## config.mk

```make
export PLATFORM = asap7
export DESIGN_NAME = clk_div_bank
export DESIGN_NICKNAME = d
export VERILOG_FILES = /design/src/rtl/clk_div_bank_pkg.sv /design/src/rtl/clk_div_chan.sv /design/src/rtl/clk_div_bank.sv
export SDC_FILE = /design/constraint.sdc
export NUM_CORES = 1
export LEC_CHECK = 0
export ABC_AREA = 1
export BUFFER_PORTS_ARGS = -buffer_cell BUFx2_ASAP7_75t_R
export CAP_MARGIN = 10
export CELL_PAD_IN_SITES_DETAIL_PLACEMENT = 1
export CELL_PAD_IN_SITES_GLOBAL_PLACEMENT = 2
export CORE_MARGIN = 1.5
export CORE_UTILIZATION = 42
export CORNER = TC
export CTS_BUF_LIST = BUFx16f_ASAP7_75t_R
export CTS_CLUSTER_SIZE = 20
export DETAILED_ROUTE_END_ITERATION = 16
export PLACE_DENSITY_LB_ADDON = 0.1
export SLEW_MARGIN = 20
export SYNTH_ARGS = -nofsm -noshare
export SYNTH_HDL_FRONTEND = slang
export SYNTH_HIERARCHICAL = 1
export SYNTH_MINIMUM_KEEP_SIZE = 0
export SYNTH_SLANG_ARGS = --single-unit
```

## constraint.sdc

```tcl
# times in ps, capacitances in fF
create_clock -name mclk -period 460 [get_ports mclk]
set_clock_uncertainty 10 [all_clocks]
set_input_delay 92 -clock mclk [delete_from_list [all_inputs] [get_ports mclk]]
set_output_delay 92 -clock mclk [all_outputs]
set_load 2 [all_outputs]
```

## src/rtl/clk_div_bank_pkg.sv

```systemverilog
// Shared constants for the clock divider bank: default counter width,
// the divisor value that switches a channel off, and common divisors.
package clk_div_bank_pkg;

  localparam int CNT_W_DEF = 16;

  localparam int DIV_OFF = 0;

  // Half-period giving a 25 MHz VGA pixel clock from a 50 MHz mclk.
  localparam int DIV_VGA_25M = 1;

endpackage : clk_div_bank_pkg

```

## src/rtl/clk_div_chan.sv

```systemverilog
// One divider channel: half-period counter, square-wave output, rising-edge
// strobe and a pending divisor that is only adopted at a terminal count.
module clk_div_chan
  import clk_div_bank_pkg::*;
#(
  parameter int CNT_W       = CNT_W_DEF,
  parameter int DEFAULT_DIV = 1
) (
  input  logic             mclk,
  input  logic             rst,
  input  logic             sync,
  input  logic             we_hit,
  input  logic [CNT_W-1:0] val,
  output logic             out,
  output logic             rise_stb,
  output logic             pending
);

  logic [CNT_W-1:0] cnt;
  logic [CNT_W-1:0] active_div;
  logic [CNT_W-1:0] pend_div;
  logic             running;
  logic             terminal;
  logic             apply_off;

  assign running   = (active_div != CNT_W'(DIV_OFF));
  assign terminal  = running && (cnt == active_div - CNT_W'(1));
  assign apply_off = pending && (pend_div == CNT_W'(DIV_OFF));

  // A write in the same cycle as an application lands after it, so the old
  // pending value is consumed and the new one waits for the next boundary.
  always_ff @(posedge mclk) begin
    if (rst) begin
      cnt        <= '0;
      out        <= 1'b0;
      rise_stb   <= 1'b0;
      active_div <= CNT_W'(DEFAULT_DIV);
      pend_div   <= CNT_W'(DEFAULT_DIV);
      pending    <= 1'b0;
    end else begin
      if (sync) begin
        cnt      <= '0;
        out      <= 1'b0;
        rise_stb <= 1'b0;
        if (pending) begin
          active_div <= pend_div;
          pending    <= 1'b0;
        end
      end else if (!running) begin
        cnt      <= '0;
        out      <= 1'b0;
        rise_stb <= 1'b0;
        if (pending) begin
          active_div <= pend_div;
          pending    <= 1'b0;
        end
      end else if (terminal) begin
        cnt <= '0;
        if (pending) begin
          active_div <= pend_div;
          pending    <= 1'b0;
        end
        // Switching off forces the output low instead of toggling.
        if (apply_off) begin
          out      <= 1'b0;
          rise_stb <= 1'b0;
        end else begin
          out      <= ~out;
          rise_stb <= ~out;
        end
      end else begin
        cnt      <= cnt + CNT_W'(1);
        rise_stb <= 1'b0;
      end

      if (we_hit) begin
        pend_div <= val;
        pending  <= 1'b1;
      end
    end
  end

endmodule : clk_div_chan

```

## src/rtl/clk_div_bank.sv

```systemverilog
// Bank of independently programmable clock dividers sharing mclk, with a
// global sync pulse that restarts every channel in phase.
module clk_div_bank
  import clk_div_bank_pkg::*;
#(
  parameter int N_CH        = 2,
  parameter int CNT_W       = CNT_W_DEF,
  parameter int DEFAULT_DIV = 1,
  parameter int SEL_W       = (N_CH > 1) ? $clog2(N_CH) : 1
) (
  input  logic             mclk,
  input  logic             rst,
  input  logic             sync,
  input  logic             div_we,
  input  logic [SEL_W-1:0] div_sel,
  input  logic [CNT_W-1:0] div_val,
  output logic [N_CH-1:0]  clk_out,
  output logic [N_CH-1:0]  rise_stb,
  output logic [N_CH-1:0]  div_pending
);

  logic [N_CH-1:0] we_hit;

  // Out-of-range selects match no channel and are silently dropped.
  for (genvar i = 0; i < N_CH; i++) begin : g_chan
    assign we_hit[i] = div_we && (div_sel == SEL_W'(i));

    clk_div_chan #(
      .CNT_W       (CNT_W),
      .DEFAULT_DIV (DEFAULT_DIV)
    ) u_chan (
      .mclk     (mclk),
      .rst      (rst),
      .sync     (sync),
      .we_hit   (we_hit[i]),
      .val      (div_val),
      .out      (clk_out[i]),
      .rise_stb (rise_stb[i]),
      .pending  (div_pending[i])
    );
  end

endmodule : clk_div_bank

```

== After elaboration in Yosys (flattened, before gate mapping) ==
Index checks and enable logic that the tools add are counted.
W data, S select, Z words.
Cells by class
  add/sub/neg operators: 4
  equal/unequal tests: 6
  muxes and demuxes: 18
  bitwise gates (word level): 7
  reductions and logical operators: 16
Operator list (number)
  $mux W16: 8
  $add A16 B1 Y16 const B: 2
  $eq A16 B16 Y1: 2
  $logic_not A16 Y1: 2
  $reduce_bool A16 Y1: 2
  $sub A16 B1 Y16 const B: 2
  $reduce_or A4 Y1: 4
  $mux W1: 10
  $ne A4 B3 Y1 const B: 2
  $not A1 Y1: 7
  $logic_and A1 B1 Y1: 6
  $ne A3 B3 Y1 const B: 2
  $reduce_or A3 Y1: 2
Word-level totals
  register bits: 102
  input bits: 21
  word-level logic and storage cells: 63

== Logic depth before layout (Yosys ltp) ==
Gate-level depths: netlist of the first run.
  word-level depth: 7
  depth in mapped cells: 15

== Cells and area by module ==
Netlist of the first run, hierarchy kept.
By module, submodules not included
  clk_div_chan at g_chan[0].u_chan: times used 1, cells each 412, area an instance 50.345 um2
  clk_div_chan at g_chan[1].u_chan: times used 1, cells each 379, area an instance 47.808 um2
  clk_div_bank: times used 1, cells each 3, area an instance 0.350 um2

== Worst setup path before layout of the first run ==
OpenSTA, ideal clock, no wires.
  path type: reg-to-reg
  from: register g_chan[0].u_chan.active_div[8]
  to: register g_chan[0].u_chan.active_div[11]
  arrival time: 358.1 ps
  data required time: 428.5 ps
  path slack: 70.4 ps
  cell stages (with the launch flop): 13
  path through: DFFHQNx1 -> NAND2x1 -> NOR2x2 -> NAND3x2 -> NOR2x1 -> NAND2x1 -> AOI21x1 -> OAI21x1 -> NOR2x1 -> AOI21x1 -> BUFx6f -> OAI21x1 -> AOI21x1
On the way
  cells in the longest elaborated chain, start to end: 4
  elaborated cells on any way between the ends: 7
  those cells by class: add/sub: 1; eq/ne: 2; mux: 2; reduce/logical: 2
RTL lines
  from (decl): line clk_div_chan.sv:20  | logic [CNT_W-1:0] active_div;
  from (signal assigned): line clk_div_chan.sv:37  | active_div <= CNT_W'(DEFAULT_DIV);
  from (signal assigned): line clk_div_chan.sv:46  | active_div <= pend_div;
  from (signal assigned): line clk_div_chan.sv:54  | active_div <= pend_div;
  $sub A16 B1 Y16: line clk_div_chan.sv:27  | assign terminal = running && (cnt == active_div - CNT_W'(1));
  $eq A16 B16 Y1: line clk_div_chan.sv:27
  $logic_and A1 B1 Y1: line clk_div_chan.sv:27
  $ne A3 B3 Y1 (no line)
Several ways; a longest one is shown, not always the timed one.
A chain may end at the register's enable or synchronous reset.

== Worst setup path after layout of the first run ==
  from: register g_chan[0].u_chan.active_div[8]
  to: register g_chan[0].u_chan.active_div[3]
Same word-level chain as after synthesis.

==> qor.yml, run 1 <==
start_kind: "flop"
syn_inst: 794
path_cells: "NAND2x1, NOR2x2, NAND3x2, NOR2x1, NAND2x1, AOI21x1, OAI21x1, NOR2x1, NAND2x1, AOI21x1, BUFx3, NAND2x1, AOI21x1"
cap_violations: 0
yosysSeqAreaShare: 0.302
synth_seq_cells: 102
grt_pass1_wl_um: 3260
globalplace.congestion: 0.561
leakagePower_nw: 96.3
wl_per_cell_um: 2.18
drc: 0
nFillCells: 1480
syn_avg_cell_area_um2: 0.124
cts_setup_buffers: 0
ir_worst_vdd_mv: 2.87
cp_slowest_cell: "DFFHQNx1"
nets: 834
cts-resized-gates: 0
power.density_nw_per_um2: 7270
synth.cell_area_um2: 98.5
cts_buffers: 9
cts_tree: "built"
cp.arrival_ps: 446
die_w_um: 18.3
critPathTopFamily: "simple AND/OR/NAND/NOR gates"
timing.fmax_ghz: 2.40
drive_gt1_frac: 0.264
core_area_um2: 231
track_usage: 0.0748
start_util: 0.426
setup_viol: 0
cts_root_buffer: "BUFx16f"
insertion_delay_ps: 52
max_slew_margin: 0.580
p_total_mw: 0.769
row_count: 56
grt_pass1_vias: 6220
htree_levels: 3
drt-initial-drc-count: 101
io_buffers: 26
path_buf_inv: 1
period_needed_ps: 417
n_antenna_cell: 0
rsz0062_at_grt: "false"
setup-tns-final_ps: 0
vias_per_cell: 6.69
slowest_delay_ps: 71
worstSetupPathType: "flop to flop"
async_flop_share: 0
dp_hpwl_um: 1640
cts_hold_buffers: 0
hp-class: "flop to flop"
yosys_warnings: 34
synth_nets: 815
yosysUniqueCellTypes: 39
period_share: 0.906
crit_fanout: 16
synth_flop_cell: "DFFHQNx1"
fp.dieH_um: 18.3
routed_wl_um: 2030
ant_nets: 0
num_vias: 6226
dieArea_um2: 335
grt-ovfl-total: 0
dr.pass1.iters: 2
syn2layout_area_growth_pct: 7.30
clk_pin_slew_ps: 14
outcome: "complete, no violations"
hold_viol: 0
grt_max_degree: 21
tightest_slew_ps: 134
critPathRequiredTime_ps: 489
clock_sink_count: 102
final_max_slew_viol_count: 0
clk_path_buf_depth: 2
pin_count: 27
crit_top_cell: "NAND2x1"
endpoint_kind: "flop"
==> state kept, by name, indices dropped and copies added (netlist names) <==
name and cells:
g_chan.u_chan/rise_stb 2, g_chan.u_chan/active_div 32, g_chan.u_chan/out 2, g_chan.u_chan/pending 2, g_chan.u_chan/pend_div 32, g_chan.u_chan/cnt 32
==> cells in the mapped netlist (16+ instances only) <==
master / n / share of area
OAI21x1: 37 / 0.044
XOR2x2: 43 / 0.070
NAND2x1: 95 / 0.084
INVx1: 130 / 0.058
AOI21x1: 47 / 0.056
NOR3x1: 16 / 0.026
DFFHQNx1: 102 / 0.30
NOR2x1: 57 / 0.051
NAND3x1: 37 / 0.060
AND3x1: 33 / 0.029
OA21x2: 66 / 0.068
==> cells in the final DEF, fill, tap and decap left out, types with 2 or more instances in the layout <==
master,instances
NAND3x1,37
INVx1,131
BUFx16f,9
XNOR2x2,7
AND3x1,33
INVx3,2
OA21x2,66
AO21x1,14
AOI22x1,2
BUFx2,26
NOR2x2,12
DFFHQNx1,102
OAI22x1,2
AND5x1,3
NAND2x2,15
INVx2,2
OR3x1,8
XOR2x2,43
AOI21x1,47
INVx6,2
BUFx3,9
OAI21x1,37
NOR3x1,16
NOR2x1,57
NAND2x1,95
AND2x2,15
OR4x1,6
AND4x1,9
==> through the flow <==
step	utilization	area, um2	worst slack [ps]	cells	hold slack, ps
CTS	0.457	106	43.2	930	46.5
global route	0.457	106	22.3	930	48.8
floorplan	-	98.5	70.4	794	43.6
global placement	0.440	102	53.8	914	46.7
finish	0.457	106	43.4	930	46.4
detailed placement	0.440	102	51.6	914	46.4
==> cells by family (layout without fill, tap and decap cells) <==
kind of cell / after synthesis / in the layout / share of synthesized area
buf+inv: 161 / 185 / 0.0890
compound gates: 170 / 170 / 0.189
flops: 102 / 102 / 0.302
simple gates: 310 / 310 / 0.337
xor+xnor: 51 / 51 / 0.0832
==> layer usage <==
| layer | vias up | global-route usage | routed length, um |
|---|---|---|---|
| M7 | - | 0 | 0 |
| M6 | 0 | 0 | 0 |
| M5 | 0 | 0.0132 | 24 |
| M4 | 24 | 0.0175 | 75 |
| M3 | 137 | 0.141 | 942 |
| M2 | 3496 | 0.193 | 985 |
| M1 | 2569 | - | - |
==> final timing paths <==
check | from | endpoint | slack, ps | cells after the start
setup / recovery | g_chan[0].u_chan/active_div[8]$_SDFFE_PP0P_ | g_chan[0].u_chan/active_div[3]$_SDFFE_PP0P_ | 43 | 13
setup reg to reg | g_chan[0].u_chan/active_div[8]$_SDFFE_PP0P_ | g_chan[0].u_chan/active_div[3]$_SDFFE_PP0P_ | 43 | 13
hold reg to reg | g_chan[0].u_chan/pend_div[0]$_SDFFE_PP1P_ | g_chan[0].u_chan/pend_div[0]$_SDFFE_PP1P_ | 46 | 1
hold / removal | g_chan[0].u_chan/pend_div[0]$_SDFFE_PP1P_ | g_chan[0].u_chan/pend_div[0]$_SDFFE_PP1P_ | 46 | 1
==> layout make-up <==
class                      count  area (um2)  area share
multi-input combinational    531        60.0       0.568
sequential                   102        29.7       0.281
inverter                     134        5.95      0.0563
tap                          112        3.27      0.0309
clock buffer                   9        2.89      0.0273
timing repair buffer          35        2.68      0.0254
clock inverter                 7        1.17      0.0110
==> where the power goes <==
group | switching (mW) | total [mW] | internal (mW)
Clock | 0.121 | 0.266 | 0.145
Sequential | 0.0101 | 0.291 | 0.281
Combinational | 0.129 | 0.211 | 0.0824
Note: power is estimated with default switching activity, not from simulation.
==> run 2, diff against run 1 <==
Settings changed: PLACE_DENSITY from default to 0.92, PLACE_DENSITY_LB_ADDON 0.1 to default.
==> qor.yml, run 2 (same netlist as run 1, synthesis figures left out) <==
outcome: "complete, no violations"
seq_power_share: 0.391
tightest_slew_ps: 138
hold_viol: 0
clock_sink_count: 102
period_share: 0.914
die_w_um: 18.3
drive_gt1_frac: 0.264
cts_root_buffer: "BUFx16f"
syn2layout_area_growth_pct: 6.54
layout_commonest_cell: "INVx1"
start_kind: "flop"
p_clk_frac: 0.329
dp_slack_ps: 47.6
leakagePower_nw: 95.6
timing.fmax_ghz: 2.38
worstSetupPathType: "flop to flop"
cp.arrival_ps: 449
num_vias: 6223
internal_power_mw: 0.504
htree_levels: 3
row_count: 56
p_sw_frac: 0.326
drt-initial-drc-count: 100
io_buffers: 26
power.density_nw_per_um2: 7130
ant_nets: 0
critPathRequiredTime_ps: 489
final_cell_mix: "INVx1 (130), DFFHQNx1 (102), NAND2x1 (95), OA21x2 (66), NOR2x1 (57)"
n_antenna_cell: 0
dieArea_um2: 335
period_needed_ps: 420
grt-ovfl-total: 0
ff2ff_setup_slack_ps: 40
track_usage: 0.0658
final_max_slew_viol_count: 0
endpoint_kind: "flop"
hp-class: "flop to flop"
vias_per_cell: 6.70
rsz0062_at_grt: "false"
dp_hpwl_um: 1440
setup-tns-final_ps: 0
crit_fanout: 16
routed_wl_um: 1800
start_util: 0.426
fp.dieH_um: 18.3
max_slew_margin: 0.569
clk_pin_slew_ps: 13
nets: 833
largest_registers: "g_chan.u_chan/active_div: 32 flops, g_chan.u_chan/cnt: 32 flops, g_chan.u_chan/pend_div: 32 flops"
fin_ws_ps: 39.7
cap_violations: 0
cts_buffers: 9
dr.pass1.iters: 3
timing.rr.start: "g_chan[0].u_chan/active_div[8]$_SDFFE_PP0P_"
grt_max_degree: 21
wl_per_cell_um: 1.94
core_area_um2: 231
cts-resized-gates: 0
grt_pass1_wl_um: 2940
hold_start: "g_chan[1].u_chan/pend_div[0]$_SDFFE_PP1P_"
globalplace.congestion: 0.537
holdPathStages: 1
ff2ff_path_depth: 13
pin_count: 27
worstHoldEndpoint: "g_chan[1].u_chan/pend_div[0]$_SDFFE_PP1P_"
reg2reg_to: "g_chan[0].u_chan/active_div[12]$_SDFFE_PP0P_"
grt_pass1_vias: 5962
setup_viol: 0
ir_worst_vdd_mv: 3.11
insertion_delay_ps: 51
cts_setup_buffers: 0
cts_hold_buffers: 0
switchingPower_mw: 0.243
cts_tree: "built"
combPwrFrac: 0.280
clk_path_buf_depth: 2
drc: 0
## run 2: cell count changes in the layout (fill, tap and decap cells not counted)
cell	before	now
INVx2	2	6
INVx6	2	0
BUFx3	9	8
CKINVDCx5p33	1	0
CKINVDCx8	1	0
INVx1	131	130
INVx3	2	3
INVx5	1	2
INVx8	1	0
## run 2: worst max-delay path by stage
stage / startpoint / end / cells after the start
after floorplan: g_chan[0].u_chan/active_div[8]$_SDFFE_PP0P_ / g_chan[0].u_chan/active_div[11]$_SDFFE_PP0P_ / 12
after global placement: g_chan[0].u_chan/active_div[8]$_SDFFE_PP0P_ / g_chan[0].u_chan/active_div[11]$_SDFFE_PP0P_ / 13
after detailed placement: g_chan[0].u_chan/active_div[8]$_SDFFE_PP0P_ / g_chan[0].u_chan/active_div[12]$_SDFFE_PP0P_ / 13
after CTS: g_chan[0].u_chan/active_div[8]$_SDFFE_PP0P_ / g_chan[0].u_chan/active_div[5]$_SDFFE_PP0P_ / 13
after global routing: g_chan[0].u_chan/active_div[8]$_SDFFE_PP0P_ / g_chan[0].u_chan/active_div[10]$_SDFFE_PP0P_ / 13
final: g_chan[0].u_chan/active_div[8]$_SDFFE_PP0P_ / g_chan[0].u_chan/active_div[12]$_SDFFE_PP0P_ / 13
## run 2: final cells by class
cell class	count	area [um2]
clock buffer	9	2.89
fill	1511	126
timing repair buffer	34	2.60
clock inverter	7	0.510
inverter	134	5.95
tap	112	3.27
multi-input combinational	531	60.0
sequential	102	29.7
## run 2: metal layers
layer | vias to the layer above | wire length, um | track usage
M4 | 20 | 87 | 0.0131
M7 | - | 0 | 0
M1 | 2568 | - | -
M5 | 0 | 25 | 0.0132
M6 | 0 | 0 | 0
M3 | 163 | 814 | 0.122
M2 | 3472 | 877 | 0.173
## run 2: critical path: stages, from the launching register on
cell      delay [ps]
DFFHQNx1          70
NAND2x1           41
NOR2x2            29
NAND3x2           32
NOR2x1            29
NAND2x1           27
AOI21x1           21
OAI21x1           19
NOR2x1            18
NAND2x1           16
AOI21x1           11
BUFx3             44
NAND2x1           24
AOI21x1           11
## run 2: power by group through the flow
stage | combinational, mW | sequential (mW) | clock, mW
2_1_floorplan | 0.191 | 0.298 | 0
3_5_place_dp | 0.209 | 0.300 | 0
4_1_cts | 0.210 | 0.293 | 0.249
3_3_place_gp | 0.209 | 0.299 | 0
6_report | 0.209 | 0.292 | 0.246
5_1_grt | 0.219 | 0.292 | 0.257
## run 2: through the flow
step                      utilization  hold WS (ps)  total power [mW]  cell area (um2)  instances
after floorplan                     -          43.6             0.488             98.5        794
after global placement          0.439          49.1             0.508              102        913
after detailed placement        0.439          48.9             0.509              102        913
after CTS                       0.454          49.0             0.752              105        929
after global routing            0.454          52.2             0.769              105        929
final                           0.454          49.8             0.748              105        929
==> run 3, diff against run 2 <==
Settings changed: BUFFER_PORTS_ARGS -buffer_cell BUFx2_ASAP7_75t_R to -buffer_cell BUFx4_ASAP7_75t_R.
==> qor.yml, run 3 (same netlist as run 1, synthesis figures left out) <==
crit_fanout: 16
place_area_um2: 102
final_util: 0.459
largest_registers: "g_chan.u_chan/active_div: 32 flops, g_chan.u_chan/cnt: 32 flops, g_chan.u_chan/pend_div: 32 flops"
endpoint_kind: "flop"
pin_count: 27
clk_path_buf_depth: 2
cts_buffers: 9
power.density_nw_per_um2: 7340
clock_sink_count: 102
cts_root_buffer: "BUFx16f"
p_total_mw: 0.779
final_max_slew_viol_count: 0
nFillCells: 1482
cts_hold_buffers: 0
vias_per_cell: 6.69
cp.arrival_ps: 436
drive_gt1_frac: 0.263
path_buf_inv: 1
cts_setup_buffers: 0
dp_slack_ps: 51.9
m3_length_um: 825
grt_pass1_wl_um: 2940
setup-tns-final_ps: 0
dieArea_um2: 335
cap_violations: 0
outcome: "complete, no violations"
num_vias: 6216
grt_max_degree: 24
track_usage: 0.0665
period_needed_ps: 414
layout_commonest_cell: "INVx1"
setup_viol: 0
syn2layout_area_growth_pct: 7.77
routed_wl_um: 1820
start_kind: "flop"
final_cell_mix: "INVx1 (131), DFFHQNx1 (102), NAND2x1 (95), OA21x2 (66), NOR2x1 (57)"
wl_per_cell_um: 1.96
wl_m4_um: 71
io_buffers: 26
timing.fmax_ghz: 2.42
core_area_um2: 231
drc: 0
rsz0062_at_grt: "false"
dr.pass1.iters: 2
nets: 833
path_cells: "NAND2x2, NOR2x2, AND2x2, NOR2x1, NOR2x1, NOR3x1, OAI21x1, NOR2x1, NAND2x1, AOI21x1, BUFx3, NAND2x1, AOI21x1"
instances_no_fill: 929
grt_pass1_vias: 5941
hp-class: "flop to flop"
cts_tree: "built"
drt-initial-drc-count: 88
leakagePower_nw: 98.0
ir_worst_vdd_mv: 2.93
insertion_delay_ps: 52
placedCellCount: 913
wl_m2_um: 890
max_slew_margin: 0.555
ant_nets: 0
slowest_delay_ps: 69
hold_ws_ps: 47.0
period_share: 0.899
critPathTopFamily: "simple AND/OR/NAND/NOR gates"
fp.dieH_um: 18.3
fin_ws_ps: 46.3
die_w_um: 18.3
hold_viol: 0
htree_levels: 3
globalplace.congestion: 0.541
cts-resized-gates: 0
clk_pin_slew_ps: 12
start_util: 0.426
n_antenna_cell: 0
critPathRequiredTime_ps: 482
worstSetupPathType: "flop to flop"
cp_slowest_cell: "DFFHQNx1"
final_area_um2: 106
crit_top_cell: "NOR2x1"
row_count: 56
grt-ovfl-total: 0
tightest_slew_ps: 142
dp_hpwl_um: 1450
==> run 3: worst register-to-register path, stage by stage, from the launching register on <==
cell	delay, ps
DFFHQNx1	69
NAND2x2	37
NOR2x2	31
AND2x2	33
NOR2x1	24
NOR2x1	25
NOR3x1	21
OAI21x1	16
NOR2x1	18
NAND2x1	13
AOI21x1	13
BUFx3	48
NAND2x1	23
AOI21x1	16
==> run 3: report_power, final <==
part | switching, mW | internal [mW] | leakage, nW
clock network | 0.107 | 0.167 | 5.93
registers | 0.00988 | 0.282 | 22.6
logic | 0.128 | 0.0855 | 69.5
total | 0.244 | 0.535 | 98.0
==> run 3: layout make-up <==
class / instances / area (um2) / share of cell area
sequential: 102 / 29.7 / 0.280
tap: 112 / 3.27 / 0.0308
timing repair buffer: 34 / 3.35 / 0.0316
inverter: 134 / 5.95 / 0.0560
clock inverter: 5 / 0.321 / 0.00302
clock buffer: 11 / 3.53 / 0.0332
multi-input combinational: 531 / 60.0 / 0.565
==> run 3: final timing paths <==
check / from / to / slack [ps] / depth (start not counted)
worst max register to register: g_chan[0].u_chan/active_div[0]$_SDFFE_PP1P_ / g_chan[0].u_chan/active_div[8]$_SDFFE_PP0P_ / 46 / 13
worst min register to register: g_chan[1].u_chan/pend_div[0]$_SDFFE_PP1P_ / g_chan[1].u_chan/pend_div[0]$_SDFFE_PP1P_ / 47 / 1
worst max-delay path: g_chan[0].u_chan/active_div[0]$_SDFFE_PP1P_ / g_chan[0].u_chan/active_div[8]$_SDFFE_PP0P_ / 46 / 13
worst min-delay path: g_chan[1].u_chan/pend_div[0]$_SDFFE_PP1P_ / g_chan[1].u_chan/pend_div[0]$_SDFFE_PP1P_ / 47 / 1
==> run 3: metal layers <==
metal | track usage | share of wire
M2 | 0.172 | 0.49
M3 | 0.123 | 0.45
M4 | 0.0133 | 0.039
M5 | 0.0170 | 0.018
M6 | 0 | 0
M7 | 0 | 0
